===== config.mk =====
export PLATFORM = asap7
export DESIGN_NAME = id_ex_stage
export DESIGN_NICKNAME = d
export VERILOG_FILES = /design/src/rtl/id_ex_stage.sv
export SDC_FILE = /design/constraint.sdc
export NUM_CORES = 1
export LEC_CHECK = 0
export BUFFER_PORTS_ARGS = -buffer_cell BUFx2_ASAP7_75t_R
export CAP_MARGIN = 20
export CORE_MARGIN = 1
export CORE_UTILIZATION = 49
export CORNER = TC
export DETAILED_ROUTE_END_ITERATION = 10
export GPL_TIMING_DRIVEN = 0
export PLACE_DENSITY_LB_ADDON = 0.05
export SKIP_CTS_REPAIR_TIMING = 1
export SYNTH_ARGS = -nofsm -noshare
export SYNTH_HDL_FRONTEND = slang
export SYNTH_SLANG_ARGS = --single-unit

===== constraint.sdc =====
# times in ps, capacitances in fF
create_clock -name clock -period 350 [get_ports clock]
set_input_delay 17.5 -clock clock [delete_from_list [all_inputs] [get_ports clock]]
set_output_delay 17.5 -clock clock [all_outputs]
set_load 0.5 [all_outputs]

===== src/rtl/id_ex_stage.sv =====
// ID/EX pipeline register: forwards EX/MEM results into the captured operands, detects load-use hazards,
// and honours hold/flush. Defining ID_EX_STATS_EN adds saturating bubble_count/hold_count outputs.
module id_ex_stage #(
   parameter int DATA_W = 16,
   parameter int REG_AW = 4,
   parameter int OP_W   = 4
) (
   input  logic              clock,
   input  logic              reset,
   input  logic              id_valid,
   output logic              id_ready,
   input  logic [REG_AW-1:0] id_rs1,
   input  logic [REG_AW-1:0] id_rs2,
   input  logic              id_use_rs1,
   input  logic              id_use_rs2,
   input  logic [DATA_W-1:0] id_reg1,
   input  logic [DATA_W-1:0] id_reg2,
   input  logic [REG_AW-1:0] id_rd,
   input  logic [DATA_W-1:0] id_imm,
   input  logic [OP_W-1:0]   id_op,
   input  logic              id_regwrite,
   input  logic              id_memread,
   input  logic              id_memwrite,
   input  logic              ex_hold,
   input  logic              flush,
   input  logic [REG_AW-1:0] fwd_ex_rd,
   input  logic              fwd_ex_regwrite,
   input  logic [DATA_W-1:0] fwd_ex_result,
   input  logic [REG_AW-1:0] fwd_mem_rd,
   input  logic              fwd_mem_regwrite,
   input  logic [DATA_W-1:0] fwd_mem_result,
   output logic              ex_valid,
   output logic [REG_AW-1:0] ex_rd,
   output logic [OP_W-1:0]   ex_op,
   output logic [DATA_W-1:0] ex_a,
   output logic [DATA_W-1:0] ex_b,
   output logic [DATA_W-1:0] ex_imm,
   output logic              ex_regwrite,
   output logic              ex_memread,
   output logic              ex_memwrite,
`ifdef ID_EX_STATS_EN
   output logic [15:0]       bubble_count,
   output logic [15:0]       hold_count,
`endif
   output logic              hazard
);

   logic              ex_valid_q, ex_valid_d;
   logic [REG_AW-1:0] ex_rd_q, ex_rd_d;
   logic [OP_W-1:0]   ex_op_q, ex_op_d;
   logic [DATA_W-1:0] ex_a_q, ex_a_d;
   logic [DATA_W-1:0] ex_b_q, ex_b_d;
   logic [DATA_W-1:0] ex_imm_q, ex_imm_d;
   logic              ex_regwrite_q, ex_regwrite_d;
   logic              ex_memread_q, ex_memread_d;
   logic              ex_memwrite_q, ex_memwrite_d;

   // EX result wins over MEM; register 0 always reads as zero.
   function automatic logic [DATA_W-1:0] forward_operand(input logic [REG_AW-1:0] src,
                                                         input logic [DATA_W-1:0] reg_val,
                                                         input logic              ex_rw,
                                                         input logic [REG_AW-1:0] ex_dst,
                                                         input logic [DATA_W-1:0] ex_res,
                                                         input logic              mem_rw,
                                                         input logic [REG_AW-1:0] mem_dst,
                                                         input logic [DATA_W-1:0] mem_res);
      if (src == '0)                      return '0;
      else if (ex_rw && ex_dst == src)    return ex_res;
      else if (mem_rw && mem_dst == src)  return mem_res;
      else                                return reg_val;
   endfunction

   always_comb begin
      hazard = ex_valid_q && ex_memread_q && ex_regwrite_q && (ex_rd_q != '0) && id_valid &&
               ((id_use_rs1 && id_rs1 == ex_rd_q) || (id_use_rs2 && id_rs2 == ex_rd_q));
      id_ready = !ex_hold && !hazard && !reset;
   end

   always_comb begin
      ex_valid_d    = 1'b0;
      ex_rd_d       = '0;
      ex_op_d       = '0;
      ex_a_d        = '0;
      ex_b_d        = '0;
      ex_imm_d      = '0;
      ex_regwrite_d = 1'b0;
      ex_memread_d  = 1'b0;
      ex_memwrite_d = 1'b0;
      if (ex_hold) begin
         ex_valid_d    = ex_valid_q;
         ex_rd_d       = ex_rd_q;
         ex_op_d       = ex_op_q;
         ex_a_d        = ex_a_q;
         ex_b_d        = ex_b_q;
         ex_imm_d      = ex_imm_q;
         ex_regwrite_d = ex_regwrite_q;
         ex_memread_d  = ex_memread_q;
         ex_memwrite_d = ex_memwrite_q;
      end else if (!flush && !hazard && id_valid) begin
         ex_valid_d    = 1'b1;
         ex_rd_d       = id_rd;
         ex_op_d       = id_op;
         ex_a_d        = forward_operand(id_rs1, id_reg1, fwd_ex_regwrite, fwd_ex_rd, fwd_ex_result,
                                         fwd_mem_regwrite, fwd_mem_rd, fwd_mem_result);
         ex_b_d        = forward_operand(id_rs2, id_reg2, fwd_ex_regwrite, fwd_ex_rd, fwd_ex_result,
                                         fwd_mem_regwrite, fwd_mem_rd, fwd_mem_result);
         ex_imm_d      = id_imm;
         ex_regwrite_d = id_regwrite;
         ex_memread_d  = id_memread;
         ex_memwrite_d = id_memwrite;
      end
   end

   always_ff @(posedge clock) begin
      if (reset) begin
         ex_valid_q    <= 1'b0;
         ex_rd_q       <= '0;
         ex_op_q       <= '0;
         ex_a_q        <= '0;
         ex_b_q        <= '0;
         ex_imm_q      <= '0;
         ex_regwrite_q <= 1'b0;
         ex_memread_q  <= 1'b0;
         ex_memwrite_q <= 1'b0;
      end else begin
         ex_valid_q    <= ex_valid_d;
         ex_rd_q       <= ex_rd_d;
         ex_op_q       <= ex_op_d;
         ex_a_q        <= ex_a_d;
         ex_b_q        <= ex_b_d;
         ex_imm_q      <= ex_imm_d;
         ex_regwrite_q <= ex_regwrite_d;
         ex_memread_q  <= ex_memread_d;
         ex_memwrite_q <= ex_memwrite_d;
      end
   end

   assign ex_valid    = ex_valid_q;
   assign ex_rd       = ex_rd_q;
   assign ex_op       = ex_op_q;
   assign ex_a        = ex_a_q;
   assign ex_b        = ex_b_q;
   assign ex_imm      = ex_imm_q;
   assign ex_regwrite = ex_regwrite_q;
   assign ex_memread  = ex_memread_q;
   assign ex_memwrite = ex_memwrite_q;

`ifdef ID_EX_STATS_EN
   logic [15:0] bubble_count_q, bubble_count_d;
   logic [15:0] hold_count_q, hold_count_d;

   // Any non-hold edge that does not capture an instruction counts as a bubble.
   always_comb begin
      bubble_count_d = bubble_count_q;
      hold_count_d   = hold_count_q;
      if (ex_hold) begin
         if (hold_count_q != 16'hFFFF) hold_count_d = hold_count_q + 16'd1;
      end else if (flush || hazard || !id_valid) begin
         if (bubble_count_q != 16'hFFFF) bubble_count_d = bubble_count_q + 16'd1;
      end
   end

   always_ff @(posedge clock) begin
      if (reset) begin
         bubble_count_q <= '0;
         hold_count_q   <= '0;
      end else begin
         bubble_count_q <= bubble_count_d;
         hold_count_q   <= hold_count_d;
      end
   end

   assign bubble_count = bubble_count_q;
   assign hold_count   = hold_count_q;
`endif

endmodule


* Word-level counts from Yosys, hierarchy flattened
Index checks and enable logic that the tools add are counted.
** Cells by class
- Reduce and logical (&&, ||, !) cells :: 23
- Equality and inequality tests :: 6
- Mux-type cells :: 15
** Operators with widths (number)
- two-way mux 16 bit :: 9
- == test 4 bit :: 6
- logical AND 1 bit :: 15
- logical NOT 4 bit :: 2
- two-way mux 4 bit :: 2
- logical NOT 1 bit :: 4
- two-way mux 1 bit :: 4
- nonzero test 4 bit :: 1
- logical OR 1 bit :: 1
** Storage, ports and cells
- Word-level logic and storage cells :: 53
- Input bits :: 116
- Output and inout bits :: 62
- Register bits :: 60

* Depth between registers and ports, before layout
Gate-level depths: netlist (run 1).
- Word-level depth :: 9
- Depth in mapped cells :: 8
- Gate-level depth less buffers :: 5

* Least setup slack after synthesis (run 1)
OpenSTA, ideal clock, no wires.
- Kind :: flip-flop to flip-flop
- Start :: register ex_rd_q[0], in the netlist ex_rd[0]
- End :: register ex_imm_q[7], in the netlist ex_imm[7]
- Data arrival time :: 267.8 ps
- Cell stages (with the launch flop) :: 8
- Buffers on the path :: 2
- Setup slack :: 76.9 ps
- Data required time :: 344.6 ps
- Path through :: DFFHQNx1 XNOR2x2 OR5x1 AO21x1 BUFx3 BUFx3 AO32x1 AND2x2
** Between the ends
- Longest elaborated chain between the ends :: 8
** RTL lines
- start: declaration :: RTL line 49 : logic [REG_AW-1:0] ex_rd_q, ex_rd_d;
- start signal: assignment :: RTL line 127 : ex_rd_q <= ex_rd_d;
- == test 4 bit or nonzero test 4 bit (tied branches) :: RTL line 75, 74
- logical AND 1 bit, on equally long branches :: RTL line 75, 74
- logical OR 1 bit or logical AND 1 bit (tied branches) :: RTL line 75, 74
- logical AND 1 bit (*) :: RTL line 74 : hazard = ex_valid_q && ex_memread_q && ex_regwrite_q && (ex_rd_q != '0) && id_valid &&
- logical NOT 1 bit (*) :: RTL line 99 : end else if (!flush && !hazard && id_valid) begin
- logical AND 1 bit (*) (2 in a row) :: RTL line 99
- two-way mux 16 bit (*) :: RTL line 99
- end signal: assignment :: RTL line 131 : ex_imm_q <= ex_imm_d;
- end: declaration :: RTL line 53 : logic [DATA_W-1:0] ex_imm_q, ex_imm_d;
Every way passes the cells marked *; elsewhere a longest branch is shown, timed or not.
A chain may end at the register's enable or synchronous reset.

* Worst setup path after layout (run 1)
- Start :: register ex_rd_q[1], in the netlist ex_rd[1]
- End :: output port id_ready
** Between the ends
- Longest elaborated chain between the ends :: 7
** RTL lines
- == test 4 bit or nonzero test 4 bit (tied branches) :: RTL line 75, 74
- logical AND 1 bit, on equally long branches :: RTL line 75, 74
- logical OR 1 bit or logical AND 1 bit (tied branches) :: RTL line 75, 74
- logical AND 1 bit (*) :: RTL line 74
- logical NOT 1 bit (*) :: RTL line 76 : id_ready = !ex_hold && !hazard && !reset;
- logical AND 1 bit (*) (2 in a row) :: RTL line 76
- end: declaration :: RTL line 11 : output logic id_ready,
Marks and branches as above.

==> results of run 1 <==
## placed cells by master (no fill, tap or decap)
cell type / Yosys / routed
AND2x2: 78 / 78
AND5x1: 1 / 1
OA222x2: 2 / 2
OR5x1: 3 / 3
OR2x2: 16 / 16
NOR3x1: 1 / 1
BUFx6f: 2 / 3
AO221x1: 16 / 16
INVx1: 77 / 77
NAND3x1: 2 / 2
OR4x1: 2 / 2
OR5x2: 1 / 1
AOI22x1: 2 / 2
INVx3: 0 / 1
CKINVDCx5p33: 0 / 1
BUFx3: 6 / 8
DFFHQNx1: 60 / 60
AO22x1: 1 / 1
OR3x1: 18 / 18
BUFx24: 0 / 3
AND3x1: 4 / 4
BUFx10: 0 / 1
AO32x1: 59 / 59
AO21x1: 1 / 1
INVx5: 0 / 1
XNOR2x1: 1 / 1
OA21x2: 16 / 16
XOR2x1: 1 / 1
AND4x1: 2 / 2
OA211x2: 2 / 2
XOR2x2: 7 / 7
XNOR2x2: 13 / 13
BUFx2: 22 / 294
## cells in the mapped netlist, drive strengths merged
library cell   n  share of area [%]
OA21          16                3.2
AOI22          2               0.58
OR5            4               0.95
XNOR2         14                4.5
AND2          78                 14
AO32          59                 14
AND3           4               0.69
NOR3           1               0.32
OR3           18                3.1
AO22           1               0.26
OA222          2               0.69
AO221         16                4.6
AND4           2               0.40
XOR2           8                2.6
BUF           30                4.8
DFFHQN        60                 35
OA211          2               0.46
OR2           16                2.8
AND5           1               0.23
INV           77                6.7
NAND3          2               0.64
OR4            2               0.40
AO21           1               0.17
## path summary, 6_finish.rpt
check	to	slack [ps]	cells past startpoint
max	id_ready	16	6
min reg2reg	ex_b[7]	62	2
min	ex_imm[14]	5	4
max reg2reg	ex_op[0]	32	8
## final cells by class
class / instances / area share, %
buffer: 29 / 3.219
inverter: 77 / 4.506
timing repair buffer: 267 / 26.10
sequential: 60 / 23.41
multi-input combinational: 249 / 36.31
clock buffer: 13 / 2.907
clock inverter: 3 / 0.6633
tap: 74 / 2.887
## cell families (layout without fill, tap and decap cells)
kind of cell / after synthesis / after routing
AO/OA/AOI/OAI: 99 / 99
XOR/XNOR: 22 / 22
buffers and inverters: 107 / 389
flip-flops: 60 / 60
AND/OR/NAND/NOR: 128 / 128
## sequential cells by signal, indices dropped and copies added, names as in the netlist, 4 cells and up
name,cells
ex_a,16
ex_b,16
ex_rd,4
ex_imm,16
ex_op,4
## power by group through the flow
stage	sequential (mW)	clock, mW	combinational (mW)
after detailed placement	0.220	0	0.0968
after global routing	0.211	0.222	0.119
after global placement	0.220	0	0.0961
final	0.210	0.214	0.113
after floorplan	0.219	0	0.0585
after CTS	0.210	0.215	0.0970
## metal layers
layer  routed length, um  global-route usage (%)  vias up
M1                     -                       -     2004
M2                   490                   22.50     2479
M3                   650                   20.11      397
M4                   175                   5.106      114
M5                   108                   6.031        0
M6                     0                       0        0
M7                     0                       0        -
## stage by stage
stage	instance area, um2	TNS, ps	instances
3_5_place_dp	65.41	0	666
2_1_floorplan	50.42	0	416
6_report	74.74	0	772
3_3_place_gp	65.41	0	666
4_1_cts	68.07	-51.79	682
5_1_grt	74.74	-0.005773	772
## worst min-delay path, cell delays in order
cell	delay, ps
BUFx2	15
BUFx2	18
AO32x1	21
AND2x2	18
==> impl_metrics.toml, run 1 <==
[floorplan]
std_cell_rows = 37
die-height_um = 12.14
core_area_um2 = 100.9
fp.dieW_um = 12.14
initial_utilization_pct = 49.98
die_area_um2 = 147.5
io_pins = 178

[power]
p_clk_share_pct = 39.8
p_int_mw = 0.4059
sw_frac_of_total_pct = 24.48
total_power_mw = 0.5376
p_sw_mw = 0.1316
peakVddDrop_v = 0.003474
p_leak_nw = 72.50
p_per_area_nw_per_um2 = 7193
power_frac_comb_pct = 21.1
p_seq_share_pct = 39.1

[synth]
synth.distinct_cells = 28
synth.avg_cell_area_um2 = 0.1212
synth-seq-cells = 60
synth_compound_area_share_pct = 23.68
synth_area_um2 = 50.42
synth-adder-area-share_pct = 0
yosysWarnings = 1
synth_seq_area_share_pct = 34.70
synth_comb_area_leader = "compound AO/OA/AOI/OAI gates"
synth_nets = 532
synth_xor_area_share_pct = 7.056
yosys.area_share.simple_pct = 23.08
postSynthCellCount = 416

[sta]
relSlewSlack_pct = 80.31
hold_violations = 0
setup_viol = 0
min_period_ps = 334.4
worst_slack_ps = 15.64
worst_slew_pin_slew_ps = 63.01
skew_ps = 5.941
fmax_mhz = 2991
final.period_utilization_pct = 95.53
drv_slew = 0
hold-worst-slack_ps = 4.613

[global_route]
grt_max_degree = 13
overflow = 0
grt_use_total_pct = 10.85
grt_pass1_vias = 4563
grt_pass1_wl_um = 2054

[setup_path]
slowest_stage = "DFFHQNx1"
crit_type = "register to output pin"
reg2reg_from = "ex_rd[1]"
crit_buf_inv = 2
required_ps = 333
crit_path_start_kind = "register"
crit_path_end_kind = "output pin"
cp.arrival_ps = 317
slowest_delay_ps = 76
path_delay_family = "flip-flops"
crit_path_start = "ex_rd[1]"
path_max_fanout = 6
crit_chain = "XNOR2x2 > OR5x1 > AO21x1 > BUFx6f > AND3x1 > BUFx2"

[place]
gp_congestion = 0.5405
io_buffers = 176
place_hpwl_um = 1086
place_ws_ps = 49.01

[cts]
clockRootBuffer = "BUFx2"
clkSlewWorstSetupHoldPaths_ps = 37
cts_tree = "built"
clock_latency_ps = 65
clockBufferDepth = 2
clock-sinks = 60
cts_buffers = 9
htree_levels = 3

[routing]
first_pass_iters = 4
wl_per_cell_um = 1.846
drt-total-wl_um = 1425
drtAntennaViolNets = 0
vias = 4994
drt_iter0_drc = 140
drc_errors = 0
avgViaCountPerCell = 6.469

[cells_and_area]
fin_nets = 809
regArea_um2 = 17.50
num_antenna_cells = 0
drive_gt1_share_pct = 64.04
areaGrowthSynthToFinish_pct = 48.23
fillers = 589
finalCoreUtilization_pct = 74.09
multi_input_area_um2 = 27.13

[outcome]
outcome = "completed"

[job]
cap_violations = 0

[worst_hold_path]
worstHoldStart = "id_imm[14]"
min_path_type = "input pin to register"
Power figures use the tool's default switching activity.
==> run 2: changes to the inputs <==
--- a/config.mk
+++ b/config.mk
@@ -12,7 +12,7 @@
 export CORNER = TC
 export DETAILED_ROUTE_END_ITERATION = 10
 export GPL_TIMING_DRIVEN = 0
-export PLACE_DENSITY_LB_ADDON = 0.05
+export PLACE_DENSITY = 0.82
 export SKIP_CTS_REPAIR_TIMING = 1
 export SYNTH_ARGS = -nofsm -noshare
 export SYNTH_HDL_FRONTEND = slang
==> constraint.sdc (replaced) <==
# times in ps, capacitances in fF
create_clock -name clock -period 350 [get_ports clock]
set_input_delay 0 -clock clock [delete_from_list [all_inputs] [get_ports clock]]
set_output_delay 0 -clock clock [all_outputs]
set_load 0.5 [all_outputs]
==> run 2 against run 1 <==
Net effect:
- the run now ends with negative hold slack unresolved
- critical path depth up 2
- first-iteration DRC count down 27%
- clock skew up 0.98 ps
- non-clock buffer count up 48
- fmax up 1.3%
- sequential cell count unchanged
- sequential power about the same
- clock power down 35%
- hold slack worse by 22 ps
- final cell count up 6.1%
- largest cell class unchanged
==> impl_metrics.toml, run 2 (synthesis results as in run 1) <==
[floorplan]
die-height_um = 12.14
std_cell_rows = 37
fp.dieW_um = 12.14
die_area_um2 = 147.5
initial_utilization_pct = 49.98
io_pins = 178
core_area_um2 = 100.9

[place]
place_hpwl_um = 1142
io_buffers = 176
dpl.cell_count = 666
gp_congestion = 0.5585
place_ws_ps = 58.80

[setup_path]
crit_type = "register to register"
path_max_fanout = 19
required_ps = 412
crit_path_end_kind = "register"
slowest_stage = "DFFHQNx1"
cp.arrival_ps = 392
cpMostUsedCell = "BUFx3"
crit_chain = "XNOR2x2 > OR5x1 > AO21x1 > BUFx3 > BUFx3 > AO32x1 > BUFx2 > AND2x2"
slowest_delay_ps = 73
crit_path_start_kind = "register"

[routing]
drt-total-wl_um = 1630
avgViaCountPerCell = 6.742
drc_errors = 0
vias = 5522
drt_iter0_drc = 102
wl_per_cell_um = 1.990
drtAntennaViolNets = 0
first_pass_iters = 4

[outcome]
violations = "negative hold slack"
outcome = "finished with violations"

[global_route]
grt_max_degree = 11
grt_pass1_vias = 4668
overflow = 0
grt_use_total_pct = 11.38
grt_pass1_wl_um = 2161

[sta]
hold_violations = 11
rsz0062_at_grt = "no"
final.period_utilization_pct = 94.28
skew_ps = 6.924
setup_viol = 0
relSlewSlack_pct = 80.99
worst_slack_ps = 20.03
drv_slew = 0
min_period_ps = 330.0
fmax_mhz = 3031
hold-worst-slack_ps = -17.21
worst_slew_pin_slew_ps = 60.82

[job]
cap_violations = 0

[cts]
clock-sinks = 60
clockBufferDepth = 2
cts_buffers = 9
clockRootBuffer = "BUFx2"
clock_latency_ps = 64
htree_levels = 3
cts_tree = "built"
clkSlewWorstSetupHoldPaths_ps = 32

[cells_and_area]
drive_gt1_share_pct = 66.31
finalNonFillerCells = 819
finalCoreUtilization_pct = 76.27
layout_commonest_cell = "BUFx2"
fin_nets = 857
areaGrowthSynthToFinish_pct = 52.60
mostFrequentLayoutCells = "BUFx2, AND2x2, INVx1, DFFHQNx1, AO32x1"
num_antenna_cells = 0

[power]
p_leak_nw = 75.08
peakVddDrop_v = 0.002204
p_per_area_nw_per_um2 = 6163
total_power_mw = 0.4742

[worst_hold_path]
min_path_type = "input pin to register"
## run 2: power by group
group          switching, mW  leakage, nW  internal (mW)
Combinational         0.0473         60.1         0.0760
Clock                 0.0775         1.71         0.0627
Sequential           0.00197         13.2          0.209
## run 2: area by class of cell
type	instances	area (um2)
timing repair buffer	315	22.96
fill	458	23.94
inverter	77	3.368
multi-input combinational	249	27.13
tap	74	2.158
sequential	60	17.50
clock buffer	13	1.298
buffer	29	2.347
clock inverter	2	0.1750
## run 2: metrics by stage
step | cell area (um2) | TNS, ps
after floorplan | 50.42 | 0
after global placement | 65.41 | 0
after detailed placement | 65.41 | 0
after CTS | 66.88 | -5.877
after global routing | 76.94 | 0
final | 76.94 | 0
## run 2: worst max-delay path: cells and delay by family (launching register included)
family	cells	cell delay [ps]
flops	1	73
buf+inv	3	87
xor+xnor	1	42
simple gates	2	64
compound gates	2	58
## run 2: layer usage
| metal | up-vias | GRT usage [%] | routed length [um] |
|---|---|---|---|
| M7 | - | 0 | 0 |
| M6 | 0 | 0 | 0 |
| M5 | 0 | 5.281 | 102 |
| M4 | 112 | 5.536 | 224 |
| M3 | 543 | 22.25 | 822 |
| M2 | 2769 | 22.94 | 480 |
| M1 | 2098 | - | - |
## run 2: worst paths after layout
kind                    start  cells past startpoint  slack, ps        end
max                  ex_rd[0]                      8         20  ex_imm[7]
min          fwd_ex_result[4]                      3        -17    ex_a[4]
max reg2reg          ex_rd[0]                      8         20  ex_imm[7]
min reg2reg          ex_a[15]                      2         63   ex_a[15]
==> run 3: changes to the inputs <==
--- a/config.mk
+++ b/config.mk
@@ -7,12 +7,14 @@
 export LEC_CHECK = 0
 export BUFFER_PORTS_ARGS = -buffer_cell BUFx2_ASAP7_75t_R
 export CAP_MARGIN = 20
+export CELL_PAD_IN_SITES_DETAIL_PLACEMENT = 0
+export CELL_PAD_IN_SITES_GLOBAL_PLACEMENT = 1
 export CORE_MARGIN = 1
-export CORE_UTILIZATION = 49
+export CORE_UTILIZATION = 36
 export CORNER = TC
 export DETAILED_ROUTE_END_ITERATION = 10
 export GPL_TIMING_DRIVEN = 0
-export PLACE_DENSITY = 0.82
+export PLACE_DENSITY_LB_ADDON = 0.1
 export SKIP_CTS_REPAIR_TIMING = 1
 export SYNTH_ARGS = -nofsm -noshare
 export SYNTH_HDL_FRONTEND = slang
==> run 3 against run 2 <==
Net effect:
- sequential share of layout area is 0.24 points higher
- largest power group unchanged
- sequential cell count unchanged
- critical path type is now register to output pin
- power grew 7.7%
- register-to-register slack improved by 15 ps
- clock skew fell by 3.4 ps
- non-clock buffer count shrank 23
- hold slack gained 19 ps
- fmax fell by 0.49%
- the flow now finishes without violations
- utilization shrank 21 points
- via count down 8.2%
==> impl_metrics.toml, run 3 (synthesis results as in run 1) <==
[outcome]
outcome = "completed"

[global_route]
grt_pass1_vias = 4500
grt_use_total_pct = 9.258
overflow = 0
grt_pass1_wl_um = 2211
grt_max_degree = 12

[routing]
drt-total-wl_um = 1516
drtAntennaViolNets = 0
first_pass_iters = 4
avgViaCountPerCell = 6.268
drt_iter0_drc = 92
drc_errors = 0
vias = 5071
wl_per_cell_um = 1.874

[sta]
setup_viol = 0
tns_ps = 0
min_period_ps = 331.6
drv_slew = 0
rsz0062_at_grt = "no"
fmax_mhz = 3016
hold_violations = 0
relSlewSlack_pct = 80.32
final.period_utilization_pct = 94.74
skew_ps = 3.508
worst_slew_pin_slew_ps = 62.99

[setup_path]
crit_chain = "XNOR2x2 > OR5x1 > AO21x1 > BUFx3 > AND3x1 > BUFx2"
required_ps = 350
endpoint = "id_ready"
r2r_setup_slack_ps = 35
path_max_fanout = 19
crit_path_end_kind = "output pin"
slowest_stage = "DFFHQNx1"
reg2reg_from = "ex_rd[2]"
crit_path_start_kind = "register"
reg2reg_depth = 7
cp.arrival_ps = 332
slowest_delay_ps = 74
crit_type = "register to output pin"
r2r-end = "ex_rd[0]"
crit_path_start = "ex_rd[2]"

[worst_hold_path]
min_path_type = "input pin to register"

[floorplan]
std_cell_rows = 43
initial_utilization_pct = 36.89
die_area_um2 = 191.4
core_area_um2 = 136.7
fp.dieW_um = 13.83
io_pins = 178
die-height_um = 13.83

[cts]
clock_latency_ps = 63
clockBufferDepth = 2
cts_tree = "built"
clock-sinks = 60
cts_buffers = 9
clkSlewWorstSetupHoldPaths_ps = 22
htree_levels = 3
clockRootBuffer = "BUFx4"

[cells_and_area]
postLayoutCellArea_um2 = 76.14
areaGrowthSynthToFinish_pct = 51.01
fin_nets = 834
finalNonFillerCells = 809
mostFrequentLayoutCells = "BUFx2, AND2x2, INVx1, DFFHQNx1, AO32x1"
num_antenna_cells = 0
finalCoreUtilization_pct = 55.71
drive_gt1_share_pct = 65.28
layout_commonest_cell = "BUFx2"

[power]
p_leak_nw = 72.94
p_per_area_nw_per_um2 = 6708
peakVddDrop_v = 0.002459
total_power_mw = 0.5107

[place]
placed_cell_area_um2 = 65.76
io_buffers = 176
gp_congestion = 0.5603
place_hpwl_um = 1172
dpl.cell_count = 678

[job]
cap_violations = 0
run 3: per-stage QoR:
step	worst slack, ps	hold WS [ps]
floorplan	76.87	17.50
global placement	52.31	43.60
detailed placement	51.24	43.90
CTS	-10.07	-27.91
global route	3.369	-0.3546
finish	18.40	1.778
run 3: metal layers:
metal	global-route usage [%]	vias to the layer above	wire [um]
M1	-	2053	-
M2	19.85	2583	575
M3	16.88	330	700
M4	4.329	105	145
M5	4.668	0	94
M6	0	0	0
M7	0	-	0
run 3: layout make-up:
cell class,count,area [um2]
fillers,816,60.54
multi-input cells,249,27.13
repair buffers,292,21.29
flip-flops and latches,60,17.50
inverters,77,3.368
well taps,86,2.508
plain buffers,29,2.347
clock buffers,12,1.677
clock inverters,4,0.3208
run 3: critical path, delay by kind of cell, from the launching register on:
| family | cells | cell delay (ps) |
|---|---|---|
| xor+xnor | 1 | 44 |
| simple gates | 2 | 69 |
| flops | 1 | 74 |
| buf+inv | 2 | 52 |
| compound gates | 1 | 25 |
run 3: worst min path at each step:
stage,start,end,slack [ps],cells after the start
floorplan,ex_hold,id_ready,18,2
global placement,id_imm[2],ex_imm[2],44,3
detailed placement,id_imm[4],ex_imm[4],44,3
CTS,id_imm[15],ex_imm[15],-28,3
global route,fwd_mem_result[7],ex_b[7],-0.4,4
finish,id_reg2[2],ex_b[2],2,4
run 3: power by group:
group          internal [mW]  total [mW]  switching (mW)
Combinational         0.0741       0.119          0.0447
Clock                 0.0967       0.181          0.0841
Sequential             0.209       0.211         0.00194
